`config.mk`:
```
export PLATFORM = asap7
export DESIGN_NAME = rms_stream_flat
export DESIGN_NICKNAME = d
export VERILOG_FILES = /design/src/rtl/rms_pkg.sv /design/src/rtl/rms_stream_if.sv /design/src/rtl/isqrt_seq.sv /design/src/rtl/rms_stream.sv /design/src/flat_wrapper.sv
export SDC_FILE = /design/constraint.sdc
export NUM_CORES = 1
export LEC_CHECK = 0
export ABC_AREA = 1
export BUFFER_PORTS_ARGS = -buffer_cell BUFx2_ASAP7_75t_R
export CORE_MARGIN = 1
export CORE_UTILIZATION = 23
export CORNER = BC
export CTS_CLUSTER_DIAMETER = 15
export CTS_CLUSTER_SIZE = 20
export DETAILED_ROUTE_END_ITERATION = 12
export MAX_ROUTING_LAYER = M5
export PLACE_DENSITY_LB_ADDON = 0.3
export SETUP_SLACK_MARGIN = 50.0
export SLEW_MARGIN = 20
export SYNTH_ARGS = -nofsm -noshare
export SYNTH_HDL_FRONTEND = slang
export SYNTH_SLANG_ARGS = --single-unit
```
`constraint.sdc`:
```
# times in ps, capacitances in fF
create_clock -name clk -period 325 [get_ports clk]
set_clock_uncertainty 20 [all_clocks]
set_input_delay 65 -clock clk [delete_from_list [all_inputs] [get_ports clk]]
set_output_delay 65 -clock clk [all_outputs]
set_load 1 [all_outputs]
```
`src/rtl/rms_pkg.sv`:
```
// Shared types and helpers for the streaming RMS block.
package rms_pkg;

   typedef enum logic [1:0] {
      ACCUM,
      DIV,
      SQRT,
      DONE
   } rms_state_e;

   // Ceiling log2, usable in parameter/localparam expressions.
   function automatic int clog2(input int value);
      int result;
      result = 0;
      while ((1 << result) < value) begin
         result = result + 1;
      end
      return result;
   endfunction

endpackage

```
`src/rtl/rms_stream_if.sv`:
```
// Sample-in / result-out handshake bundle for rms_stream.
interface rms_stream_if #(
   parameter int SW = 4
);

   logic            in_valid;
   logic            in_ready;
   logic [SW-1:0]   in_sample;
   logic            out_valid;
   logic            out_ready;
   logic [SW-1:0]   out_rms;
   logic [2*SW-1:0] out_mean;

   modport master (
      output in_valid, in_sample, out_ready,
      input  in_ready, out_valid, out_rms, out_mean
   );

   modport slave (
      input  in_valid, in_sample, out_ready,
      output in_ready, out_valid, out_rms, out_mean
   );

endinterface

```
`src/rtl/isqrt_seq.sv`:
```
// Sequential digit-by-digit integer square root, one root bit per cycle.
// start loads the radicand; SW cycles later done is high with the root.
module isqrt_seq
   import rms_pkg::*;
#(
   parameter int SW = 4
) (
   input  logic            clk,
   input  logic            rst,
   input  logic            start,
   input  logic [2*SW-1:0] radicand,
   output logic [SW-1:0]   root,
   output logic            done
);

   localparam int CW  = clog2(SW + 1);
   localparam int RMW = SW + 2;

   logic            busy_q, busy_d;
   logic [CW-1:0]   cnt_q, cnt_d;
   logic [2*SW-1:0] rad_q, rad_d;
   logic [RMW-1:0]  rem_q, rem_d;
   logic [SW-1:0]   root_q, root_d;
   logic [RMW-1:0]  trial;
   logic [RMW-1:0]  test;

   // One bit-pair step: bring down two radicand bits, try appending a 1 to the root.
   always_comb begin
      busy_d = busy_q;
      cnt_d  = cnt_q;
      rad_d  = rad_q;
      rem_d  = rem_q;
      root_d = root_q;
      trial  = '0;
      test   = '0;
      if (start) begin
         busy_d = 1'b1;
         cnt_d  = CW'(SW);
         rad_d  = radicand;
         rem_d  = '0;
         root_d = '0;
      end else if (busy_q) begin
         if (cnt_q == '0) begin
            busy_d = 1'b0;
         end else begin
            trial = (rem_q << 2) | RMW'(rad_q[2*SW-1 -: 2]);
            test  = {root_q, 2'b01};
            rad_d = rad_q << 2;
            cnt_d = cnt_q - CW'(1);
            if (trial >= test) begin
               rem_d  = trial - test;
               root_d = (root_q << 1) | SW'(1);
            end else begin
               rem_d  = trial;
               root_d = root_q << 1;
            end
         end
      end
   end

   // Iteration registers.
   always_ff @(posedge clk) begin
      if (rst) begin
         busy_q <= 1'b0;
         cnt_q  <= '0;
         rad_q  <= '0;
         rem_q  <= '0;
         root_q <= '0;
      end else begin
         busy_q <= busy_d;
         cnt_q  <= cnt_d;
         rad_q  <= rad_d;
         rem_q  <= rem_d;
         root_q <= root_d;
      end
   end

   assign root = root_q;
   assign done = busy_q && (cnt_q == '0);

endmodule

```
`src/rtl/rms_stream.sv`:
```
// Streaming RMS: accumulates N squared samples, divides by N with a
// restoring divider, then takes an integer square root.
module rms_stream
   import rms_pkg::*;
#(
   parameter int SW = 4,
   parameter int N  = 5
) (
   input  logic         clk,
   input  logic         rst,
   rms_stream_if.slave  bus
);

   localparam int ACCW = 2*SW + clog2(N);
   localparam int CNW  = clog2(N);
   localparam int STW  = clog2(ACCW);
   localparam int RW   = clog2(N) + 1;

   rms_state_e      state_q, state_d;
   logic [ACCW-1:0] acc_q, acc_d;
   logic [CNW-1:0]  cnt_q, cnt_d;
   logic [STW-1:0]  step_q, step_d;
   logic [RW-1:0]   rem_q, rem_d;
   logic            out_valid_q, out_valid_d;
   logic [SW-1:0]   out_rms_q, out_rms_d;
   logic [2*SW-1:0] out_mean_q, out_mean_d;

   logic [ACCW-1:0] sample_ext;
   logic [ACCW-1:0] sample_sq;
   logic [RW-1:0]   shifted;
   logic            qbit;
   logic            sqrt_start;
   logic [2*SW-1:0] sqrt_radicand;
   logic [SW-1:0]   sqrt_root;
   logic            sqrt_done;

   // Next-state logic. During DIV the accumulator doubles as the dividend
   // shift register, with quotient bits shifted in at the bottom.
   always_comb begin
      state_d       = state_q;
      acc_d         = acc_q;
      cnt_d         = cnt_q;
      step_d        = step_q;
      rem_d         = rem_q;
      out_valid_d   = out_valid_q;
      out_rms_d     = out_rms_q;
      out_mean_d    = out_mean_q;
      sample_ext    = ACCW'(bus.in_sample);
      sample_sq     = sample_ext * sample_ext;
      shifted       = '0;
      qbit          = 1'b0;
      sqrt_start    = 1'b0;
      case (state_q)
         ACCUM: begin
            if (bus.in_valid) begin
               acc_d = acc_q + sample_sq;
               if (cnt_q == CNW'(N - 1)) begin
                  cnt_d   = '0;
                  step_d  = '0;
                  rem_d   = '0;
                  state_d = DIV;
               end else begin
                  cnt_d = cnt_q + CNW'(1);
               end
            end
         end
         DIV: begin
            shifted = (rem_q << 1) | RW'(acc_q[ACCW-1]);
            if (shifted >= RW'(N)) begin
               rem_d = shifted - RW'(N);
               qbit  = 1'b1;
            end else begin
               rem_d = shifted;
            end
            acc_d  = {acc_q[ACCW-2:0], qbit};
            step_d = step_q + STW'(1);
            if (step_q == STW'(ACCW - 1)) begin
               sqrt_start = 1'b1;
               state_d    = SQRT;
            end
         end
         SQRT: begin
            if (sqrt_done) begin
               out_valid_d = 1'b1;
               out_rms_d   = sqrt_root;
               out_mean_d  = acc_q[2*SW-1:0];
               state_d     = DONE;
            end
         end
         DONE: begin
            if (bus.out_ready) begin
               out_valid_d = 1'b0;
               acc_d       = '0;
               state_d     = ACCUM;
            end
         end
         default: state_d = ACCUM;
      endcase
      sqrt_radicand = acc_d[2*SW-1:0];
   end

   // State and datapath registers; reset overrides any handshake.
   always_ff @(posedge clk) begin
      if (rst) begin
         state_q     <= ACCUM;
         acc_q       <= '0;
         cnt_q       <= '0;
         step_q      <= '0;
         rem_q       <= '0;
         out_valid_q <= 1'b0;
         out_rms_q   <= '0;
         out_mean_q  <= '0;
      end else begin
         state_q     <= state_d;
         acc_q       <= acc_d;
         cnt_q       <= cnt_d;
         step_q      <= step_d;
         rem_q       <= rem_d;
         out_valid_q <= out_valid_d;
         out_rms_q   <= out_rms_d;
         out_mean_q  <= out_mean_d;
      end
   end

   isqrt_seq #(
      .SW(SW)
   ) u_isqrt (
      .clk      (clk),
      .rst      (rst),
      .start    (sqrt_start),
      .radicand (sqrt_radicand),
      .root     (sqrt_root),
      .done     (sqrt_done)
   );

   assign bus.in_ready  = (state_q == ACCUM);
   assign bus.out_valid = out_valid_q;
   assign bus.out_rms   = out_rms_q;
   assign bus.out_mean  = out_mean_q;

endmodule
```
`src/flat_wrapper.sv`:
```
// flat-port wrapper written by rule: the top's interface ports become plain ports
module rms_stream_flat import rms_pkg::*;
#(
   parameter int SW = 4,
   parameter int N  = 5
)
  (clk, rst, bus_in_valid, bus_in_sample, bus_out_ready, bus_in_ready, bus_out_valid, bus_out_rms, bus_out_mean);
  rms_stream_if #(.SW(SW)) bus_i ();
  input  logic clk;
  input  logic rst;
  input wire logic [$bits(bus_i.in_valid)-1:0] bus_in_valid;
  input wire logic [$bits(bus_i.in_sample)-1:0] bus_in_sample;
  input wire logic [$bits(bus_i.out_ready)-1:0] bus_out_ready;
  output wire logic [$bits(bus_i.in_ready)-1:0] bus_in_ready;
  output wire logic [$bits(bus_i.out_valid)-1:0] bus_out_valid;
  output wire logic [$bits(bus_i.out_rms)-1:0] bus_out_rms;
  output wire logic [$bits(bus_i.out_mean)-1:0] bus_out_mean;
  assign bus_i.in_valid = bus_in_valid;
  assign bus_i.in_sample = bus_in_sample;
  assign bus_i.out_ready = bus_out_ready;
  assign bus_in_ready = bus_i.in_ready;
  assign bus_out_valid = bus_i.out_valid;
  assign bus_out_rms = bus_i.out_rms;
  assign bus_out_mean = bus_i.out_mean;
  rms_stream #(.SW(SW), .N(N)) u_core (.clk(clk), .rst(rst), .bus(bus_i));
endmodule
```
==> results of run 1 <==
stage by stage:
stage | TNS, ps | hold slack [ps] | utilization (%) | area (um2)
finish | 0 | 18.8 | 26.3 | 54.4
global route | 0 | 19.1 | 26.3 | 54.4
global placement | 0 | 22.4 | 25.4 | 52.5
detailed placement | -0.378 | 22.1 | 25.4 | 52.5
CTS | 0 | 18.7 | 26.0 | 53.9
floorplan | 0 | 20.8 | - | 48.5
kinds of logic after synthesis:
family,synth area share (%)
compound gates,30.6
simple gates,20.4
buf+inv,10.3
flops,33.8
xor+xnor,3.01
fa+ha+maj,1.96
per-layer routing:
layer  routed length [um]  share of wire (%)  GRT usage (%)
M2                    428                 46           10.8
M3                    430                 46           7.90
M4                     60                6.4           1.11
M5                     17                1.8           1.06
M6                      0                  0              -
M7                      0                  0              -
flip-flops by register name, summed over array words and instances (netlist names):
register and cells:
u_core.state_q 2, u_core.u_isqrt.busy_q 1, u_core.u_isqrt.root 4, u_core.rem_q 3
u_core.step_q 4, u_core.u_isqrt.cnt_q 3, u_core.bus.out_mean 8, u_core.bus.out_rms 4
u_core.acc_q 11, u_core.cnt_q 3, u_core.bus.out_valid 1, u_core.u_isqrt.rad_q 8
u_core.u_isqrt.rem_q 4
report_power, final:
part / internal, mW / switching, mW
clock: 0.0637 / 0.0861
sequential: 0.296 / 0.0269
combinational: 0.116 / 0.163
total: 0.476 / 0.276
area by class of cell:
class	instances	share of cell area (%)
Clock inverter	1	0.134
Timing Repair Buffer	38	5.55
Inverter	85	7.07
Tap cell	106	5.68
Clock buffer	7	1.50
Multi-Input combinational cell	253	50.1
Sequential cell	56	30.0
worst paths after layout:
| path | slack, ps | end | depth (start not counted) |
|---|---|---|---|
| max | 58 | u_core.u_isqrt.rad_q[5]$_SDFFE_PP0P_ | 12 |
| min | 19 | u_core.state_q[1]$_SDFFE_PP0P_ | 3 |
| max reg2reg | 58 | u_core.u_isqrt.rad_q[5]$_SDFFE_PP0P_ | 12 |
| min reg2reg | 23 | u_core.u_isqrt.rad_q[1]$_SDFFE_PP0P_ | 2 |
repair_timing:
item | 4_1_cts | 5_1_grt
pin swaps | 3 | 6
setup endpoints to repair | 3 | 4
resized for setup | 2 | 1
setup buffers | 4 | 5
cells in the mapped netlist, types with 2 or more instances:
cell type | number | area (um2)
INVx2 | 5 | 0.292
OR2x2 | 3 | 0.262
AND4x1 | 2 | 0.204
FAx1 | 4 | 0.816
AO32x1 | 6 | 0.700
AO221x1 | 2 | 0.292
AOI21x1 | 18 | 2.10
DFFHQNx1 | 56 | 16.3
NAND3x1 | 2 | 0.321
BUFx6f | 2 | 0.292
AND2x2 | 18 | 1.57
AOI221x1 | 2 | 0.408
OAI22x1 | 3 | 0.437
NOR2x1 | 24 | 2.10
OAI21x1 | 17 | 1.98
XOR2x2 | 7 | 1.12
OA211x2 | 21 | 2.45
AND3x1 | 10 | 0.875
BUFx2 | 11 | 0.802
AO22x1 | 6 | 0.787
NAND2x1 | 39 | 3.41
AND2x4 | 2 | 0.292
AO21x1 | 33 | 2.89
OA21x2 | 23 | 2.35
INVx1 | 80 | 3.50
layout by cell type (no fill, tap or decap), types with 2 or more instances in the layout:
cell type | Yosys | final
NOR2x1 | 24 | 23
AND2x2 | 18 | 18
AOI21x1 | 18 | 18
BUFx3 | 1 | 17
BUFx2 | 11 | 22
XOR2x2 | 7 | 7
AND3x1 | 10 | 10
AO32x1 | 6 | 6
AO22x1 | 6 | 6
NAND3x2 | 1 | 2
INVx2 | 5 | 5
NOR2x2 | 1 | 2
NAND2x1 | 39 | 39
BUFx4 | 0 | 5
AO221x1 | 2 | 2
OAI21x1 | 17 | 17
OR2x2 | 3 | 3
DFFHQNx1 | 56 | 56
AOI221x1 | 2 | 2
OAI22x1 | 3 | 3
AND4x1 | 2 | 2
AND2x4 | 2 | 2
FAx1 | 4 | 4
INVx1 | 80 | 79
AO21x1 | 33 | 33
OA21x2 | 23 | 23
OA211x2 | 21 | 21
worst reg2reg max path: cells and delay by family, from the launching register on:
| kind | cells | stage delay (ps) |
|---|---|---|
| adders and majority gates | 2 | 38 |
| DFF | 1 | 43 |
| and+or+nand+nor | 2 | 31 |
| buffers and inverters | 4 | 54 |
| xor gates and xnor gates | 2 | 54 |
| AOI/OAI and AO/OA | 2 | 16 |
==> results.tsv, run 1 <==
metric	value	unit
finalCriticalPeriod	267	ps
grt_pass1_vias	3009	
synth_cells	408	
cap_violations	0	
grt.total_usage	5.57	%
viasPerCell	6.13	
worst_slack	58.5	ps
path_max_fanout	2	
cts-hold-fix-buffers	0	
drt-initial-drc-count	93	
grt_max_degree	26	
firstDrtPassIters	3	
crit_path_end_kind	flip-flop	
final-seq-area	16.3	um2
synthToLayoutAreaGrowth	12.5	%
fp.dieH	16.5	um
cts_buffers	5	
synth_ff_type	DFFHQNx1	
grt_overflow	0	
clk_path_buf_depth	2	
dp_slack	-0.378	ps
hpwl	712	um
status	finished clean	
power	0.752	mW
worstSkewPairLatency	46	ps
setup_viol	0	
htree_levels	2	
ys_warn_count	1	
worst_pin_slew	88.7	ps
drt-total-wl	937	um
multiInputGateArea	27.3	um2
ys_seq_elements	56	
setup.worst_path.class	flip-flop to flip-flop	
min-delay-start	bus_out_ready	
startpoint_type	flip-flop	
place.gp.congestion	0.614	
dieArea	272	um2
rsz0062_at_grt	false	
path_cells	INVx2 > XOR2x2 > NOR2x2 > FAx1 > INVx1 > FAx1 > BUFx3 > BUFx3 > XOR2x2 > AOI21x1 > OR2x2 > OAI22x1	
nets	451	
cts_tree	done	
numClockSinks	56	
max_slew_margin	72.3	%
layout-drive-gt1-share	30.7	%
drv_slew	0	
drc	0	
ant_nets	0	
hold_viol	0	
crit_path_top_delay_cell	DFFHQNx1	
critical-path-top-delay-family	buffers and inverters	
die_x	16.5	um
row_count	53	
num-fill-cells	924	
syn_avg_cell_area	0.119	um2
power_density	13800	nW/um2
grt_pass1_wl	1480	um
synth_area	48.4	um2
ios	22	
dp.cells	529	
fin_crit_sh	82.0	%
crit_required	338	ps
cp-startpoint	u_core.acc_q[2]$_SDFF_PP0_	
arrival	280	ps
leakage	35.0	nW
port_buffers	21	
syn_nets	420	
yosysUniqueCellTypes	37	
max-vdd-ir-drop	0.00285	V
max_freq	3750	MHz
r2r-start	u_core.acc_q[2]$_SDFF_PP0_	
fin_cells	546	
n_antenna_cell	0	
hp-class	input pin to flip-flop	
crit_path_max_incr_delay	43	ps
path_buf_inv	4	
root_buffer	BUFx4	
initial_core_util	23.4	%
ys_async_sr_fraction	0	%
vias	3346	
clkTransAtPathRegs	24	ps
routedWlPerCell	1.72	um
seq_area_frac_synth	33.8	%
core	207	um2
(Power assumes the default switching activity.)
==> run 2, diff against run 1 <==
==> constraint.sdc (replaced) <==
# times in ps, capacitances in fF
create_clock -name clk -period 230 [get_ports clk]
set_clock_uncertainty 20 [all_clocks]
set_input_delay 46 -clock clk [delete_from_list [all_inputs] [get_ports clk]]
set_output_delay 46 -clock clk [all_outputs]
set_load 1 [all_outputs]
==> run 2 against run 1 <==
  * The run now ends with negative setup slack unresolved
  * Clock-buffer cell count unchanged
  * Global-route usage up 0.54 points
  * Combinational power up 100%
  * Register-to-register slack worse by 100 ps
  * Routed wire length up 10%
  * Setup slack worse by 100 ps
  * Critical path type unchanged
==> results.tsv, run 2 (synthesized netlist as in run 1, its figures left out) <==
metric	value	unit	change
clkTransAtPathRegs	25	ps	about the same
layout-drive-gt1-share	44.8	%	+14 points
worstSkewPairLatency	46	ps	about the same
fp.dieH	16.5	um	unchanged
numClockSinks	56		unchanged
place.gp.congestion	0.554		-9.8%
regMostFlops	u_core.acc_q		
grt_max_degree	21		-19%
power_density	19500	nW/um2	+41%
viasPerCell	5.81		-5.2%
hold_viol	0		unchanged
setup.worst_path.class	flip-flop to flip-flop		
worst_pin_slew	69.3	ps	-19.4 ps
row_count	53		unchanged
min-delay-start	rst		
nets	529		+17%
vias	3625		+8.3%
core	207	um2	unchanged
worst_slack	-42.1	ps	-101 ps
whs_path_depth	3		unchanged
hpwl	758	um	+6.5%
r2r_slack	-42	ps	-101 ps
root_buffer	BUFx4		
port_buffers	21		unchanged
final_util	30.7	%	+4.4 points
ios	22		unchanged
max_slew_margin	78.3	%	+6.1 points
r2r-end	u_core.u_isqrt.rad_q[5]$_SDFFE_PP0P_		
die_x	16.5	um	unchanged
grt_pass1_wl	1640	um	+11%
synthToLayoutAreaGrowth	31.6	%	
grt_overflow	0		unchanged
final_cell_mix	BUFx3, INVx1, DFFHQNx1		
htree_levels	2		unchanged
drv_slew	0		unchanged
status	finished with violations		
grt_pass1_vias	3388		+13%
mostFrequentLayoutCell	BUFx3		
tns	-375	ps	-375 ps
hp-class	input pin to flip-flop		
cts_buffers	5		unchanged
leakage	47.7	nW	+36%
clk_path_buf_depth	2		unchanged
crit_path_end_kind	flip-flop		
max_freq	3670	MHz	-2.0%
holdPathEnd	u_core.rem_q[1]$_SDFFE_PP0P_		
dp_slack	-68.5	ps	-68.1 ps
drt-initial-drc-count	57		-39%
cap_violations	0		unchanged
dieArea	272	um2	unchanged
startpoint_type	flip-flop		
cts_tree	done		
n_antenna_cell	0		unchanged
ant_nets	0		unchanged
rsz0062_at_grt	true		
crit_required	244	ps	-94 ps
finalCriticalPeriod	272	ps	+5.57 ps
largest_reg_flops	11		unchanged
initial_core_util	23.4	%	unchanged
violations	negative setup slack		
path_max_fanout	2		unchanged
grt.total_usage	6.10	%	+0.54 points
setup_viol	11		+11
firstDrtPassIters	3		unchanged
r2r-start	u_core.acc_q[2]$_SDFF_PP0_		
arrival	286	ps	+6 ps
drt-total-wl	1030	um	+10%
routedWlPerCell	1.66	um	-3.5%
reg2reg_depth	12		unchanged
fin_crit_sh	118	%	+36 points
drc	0		unchanged
max-vdd-ir-drop	0.00653	V	+130%
-- run 2: cell count changes in the layout (fill, tap and decap cells not counted), moves of 4 or more --
cell     before  now
AND2x2       18   13
AND2x4        2    7
BUFx3        17   72
BUFx6f        0   19
INVx1        79   71
INVx2         5   10
NAND2x2       1    6
NOR2x1       23   19
NOR2x2        2    6
-- run 2: worst max-delay path by stage --
stage / startpoint / end / cells past startpoint
final: u_core.acc_q[2]$_SDFF_PP0_ / u_core.u_isqrt.rad_q[5]$_SDFFE_PP0P_ / 12
after global placement: bus_in_sample[1] / u_core.u_isqrt.rad_q[7]$_SDFFE_PP0P_ / 11
after CTS: u_core.acc_q[2]$_SDFF_PP0_ / u_core.u_isqrt.rad_q[7]$_SDFFE_PP0P_ / 13
after detailed placement: bus_in_sample[1] / u_core.u_isqrt.rad_q[7]$_SDFFE_PP0P_ / 11
after global routing: u_core.acc_q[2]$_SDFF_PP0_ / u_core.u_isqrt.rad_q[7]$_SDFFE_PP0P_ / 14
after floorplan: bus_in_sample[2] / u_core.u_isqrt.rad_q[7]$_SDFFE_PP0P_ / 12
-- run 2: cell type report --
type | instances | area, um2
fill | 974 | 143
multi-input combinational | 256 | 28.5
sequential | 56 | 16.4
timing repair buffer | 113 | 10.7
inverter | 85 | 4.02
tap | 106 | 3.09
clock buffer | 7 | 0.860
clock inverter | 1 | 0.117
-- run 2: timing repair --
item / CTS / global route
hold endpoints to repair: 3 / 0
gates resized for setup: 27 / 13
pin swaps: 51 / 54
cloned: 3 / 0
setup endpoints to repair: 46 / 65
setup buffers: 22 / 28
hold buffers: 2 / 0
-- run 2: per-layer routing --
metal / track usage [%] / vias up / wire (um) / share of wire, %
M4: 0.718 / 10 / 50 / 4.8
M3: 9.04 / 79 / 487 / 47
M1: - / 1539 / - / -
M6: - / 0 / 0 / 0
M5: 1.06 / 0 / 15 / 1.5
M7: - / - / 0 / 0
M2: 12.0 / 1997 / 480 / 46
-- run 2: worst max-delay path: stages, from the launching register on --
cell      delay, ps
DFFHQNx1         44
INVx2            10
XOR2x2           29
NOR2x2            9
FAx1             17
INVx1            16
FAx1             25
BUFx3            19
BUFx3            11
XOR2x2           23
AOI21x1           7
OR2x2            19
OAI22x1           9
-- run 2: stage by stage --
stage	hold WS [ps]	instance area, um2	power, mW	cells
after floorplan	20.8	49.4	0.813	408
after global placement	22.6	56.1	0.907	561
after detailed placement	22.9	56.1	0.909	561
after CTS	6.36	60.6	1.21	596
after global routing	6.83	63.6	1.28	624
final	6.65	63.6	1.24	624
-- run 2: where the power goes --
part	switching [mW]	internal (mW)	leakage (nW)	total, mW
combinational	0.280	0.285	37.6	0.566
clock	0.127	0.0969	0.794	0.223
sequential	0.0307	0.419	9.29	0.450
==> run 3, diff against run 2 <==
--- a/config.mk
+++ b/config.mk
@@ -5,7 +5,6 @@
 export SDC_FILE = /design/constraint.sdc
 export NUM_CORES = 1
 export LEC_CHECK = 0
-export ABC_AREA = 1
 export BUFFER_PORTS_ARGS = -buffer_cell BUFx2_ASAP7_75t_R
 export CORE_MARGIN = 1
 export CORE_UTILIZATION = 23
==> run 3 against run 2 <==
  * The flow still finishes with violations (negative setup slack)
  * Sequential power decreased by 15%
  * First-iteration DRC count increased by 14%
  * Critical endpoint is now u_core.acc_q[8]$_SDFFE_PP0P_
  * Highest routed layer unchanged
  * Clock power increased by 18%
  * Core utilization increased by 0.061 points
  * Cell count increased by 0.32%
  * Clock-buffer cell count decreased by 1
  * Critical path depth decreased by 1
==> results.tsv, run 3 <==
metric	value	unit	change
fin_cells	626		+0.32%
die_x	16.8	um	+2.1%
synth_top_area_share	32.2	%	-1.5 points
dp.cells	566		+0.89%
drc	0		unchanged
hold_viol	0		unchanged
synthTopCellsByCount	DFFHQNx1, INVx1, AO21x1		
final_cell_mix	BUFx3, DFFHQNx1, INVx1		
syn_nets	425		+1.2%
synth_area	50.7	um2	+4.8%
nets	529		unchanged
max_slew_margin	81.2	%	+2.9 points
finalCriticalPeriod	268	ps	-4.30 ps
grt_overflow	0		unchanged
root_buffer	BUFx4		
r2r_slack	-38	ps	+4 ps
worst_pin_slew	60.2	ps	-9.14 ps
initial_core_util	23.5	%	+0.13 points
yosysUniqueCellTypes	38		+2.7%
firstDrtPassIters	4		+1
cts_buffers	5		unchanged
max-vdd-ir-drop	0.00280	V	-57%
drt-initial-drc-count	65		+14%
dp_slack	-73.2	ps	-4.70 ps
regMostFlops	u_core.acc_q		
setup_viol	8		-3
synth_cells	413		+1.2%
synthToLayoutAreaGrowth	31.1	%	
grt.total_usage	6.54	%	+0.44 points
power_density	12700	nW/um2	-35%
n_antenna_cell	0		unchanged
mostFrequentLayoutCell	BUFx3		
grt_pass1_vias	3714		+9.6%
port_buffers	21		unchanged
worst_slack	-37.8	ps	+4.30 ps
ant_nets	0		unchanged
ys_seq_elements	56		unchanged
ios	22		unchanged
drv_slew	0		unchanged
clk_path_buf_depth	2		unchanged
grt_max_degree	20		-4.8%
viasPerCell	6.51		+12%
grt_pass1_wl	1830	um	+12%
cts_tree	done		
leakage	52.9	nW	+11%
worstSkewPairLatency	49	ps	+2 ps
layout-drive-gt1-share	51.0	%	+6.2 points
status	finished with violations		
crit_required	250	ps	+6 ps
final_util	30.8	%	+0.061 points
rsz0062_at_grt	true		
drt-total-wl	1190	um	+15%
max_freq	3730	MHz	+1.6%
syn_avg_cell_area	0.123	um2	+3.5%
vias	4074		+12%
hp-class	input pin to flip-flop		
path_max_fanout	2		unchanged
crit_path_end_kind	flip-flop		
dieArea	284	um2	+4.2%
arrival	287	ps	about the same
place.gp.congestion	0.580		+4.7%
row_count	54		+1.9%
ys_warn_count	1		unchanged
fin_crit_sh	116	%	-1.9 points
violations	negative setup slack		
ys_top_cells_by_area	DFFHQNx1, OA211x2, AO21x1		
setup.worst_path.class	flip-flop to flip-flop		
ys_async_sr_fraction	0	%	unchanged
numClockSinks	56		unchanged
routedWlPerCell	1.90	um	+15%
hpwl	842	um	+11%
largest_reg_flops	11		unchanged
htree_levels	2		unchanged
startpoint_type	flip-flop		
synth_ff_type	DFFHQNx1		
synth_largest_area_cell	DFFHQNx1		
cap_violations	0		unchanged
clkTransAtPathRegs	25	ps	about the same
fp.dieH	16.8	um	+2.1%
seq_area_frac_synth	32.2	%	-1.5 points
core	216	um2	+4.2%
==> run 3: final timing paths <==
path | from | end | depth (start not counted)
hold reg to reg | u_core.step_q[2]$_SDFFE_PP0P_ | u_core.step_q[2]$_SDFFE_PP0P_ | 1
hold / removal | rst | u_core.rem_q[2]$_SDFFE_PP0P_ | 3
setup / recovery | u_core.acc_q[1]$_SDFF_PP0_ | u_core.acc_q[8]$_SDFFE_PP0P_ | 11
setup reg to reg | u_core.acc_q[1]$_SDFF_PP0_ | u_core.acc_q[8]$_SDFFE_PP0P_ | 11
==> run 3: timing repair <==
action                                  CTS  global route
gates resized for setup                  43            14
setup buffers                            35            14
gates cloned                              1             1
endpoints found under the setup margin   46            53
hold endpoints to repair                  1             0
pin swaps                                29            22
hold buffers                              1             0
==> run 3: final cells by class <==
cell class | instances | area (um2)
clock buffers | 6 | 0.948
clock inverters | 2 | 0.437
fillers | 1010 | 149
inverters | 56 | 2.64
multi-input cells | 277 | 31.1
flip-flops and latches | 56 | 16.4
well taps | 108 | 3.15
repair buffers | 121 | 11.8
==> run 3: logic make-up after synthesis <==
group / after synthesis / synth area share, %
AOI/OAI and AO/OA: 138 / 30.9
xor gates and xnor gates: 15 / 4.78
adders and majority gates: 8 / 2.65
buffers and inverters: 82 / 8.98
DFF: 56 / 32.2
and+or+nand+nor: 114 / 20.5
==> run 3: critical path, stage by stage, from the launching register on <==
cell      delay (ps)
DFFHQNx1          44
NOR2x1            15
AND3x1            16
FAx1              16
INVx1             14
BUFx3             16
OA211x2           23
OR4x1             23
AO22x2            20
OA21x2            17
XNOR2x2           20
AO22x1            16
==> run 3: power breakdown <==
part           switching [mW]  leakage [nW]  internal (mW)  total [mW]
combinational          0.0918          42.6          0.105       0.197
clock                   0.143          1.03          0.119       0.263
sequential            0.00735          9.31          0.377       0.384
==> run 3: per-stage QoR <==
stage / TNS [ps] / total power [mW] / cell area (um2) / hold WS [ps]
after detailed placement: -605 / 0.585 / 58.5 / 23.6
after global placement: -580 / 0.584 / 58.5 / 23.5
after floorplan: -361 / 0.539 / 52.4 / 21.4
after CTS: -196 / 0.845 / 64.8 / 7.23
final: -186 / 0.844 / 66.4 / 7.49
after global routing: -264 / 0.869 / 66.4 / 7.19
==> run 3: per-layer routing <==
layer	up-vias	GRT usage [%]	wire length, um
M1	1628	-	-
M2	2277	11.9	506
M3	145	9.98	593
M4	24	1.45	63
M5	0	1.12	25
M6	0	-	0
M7	-	-	0
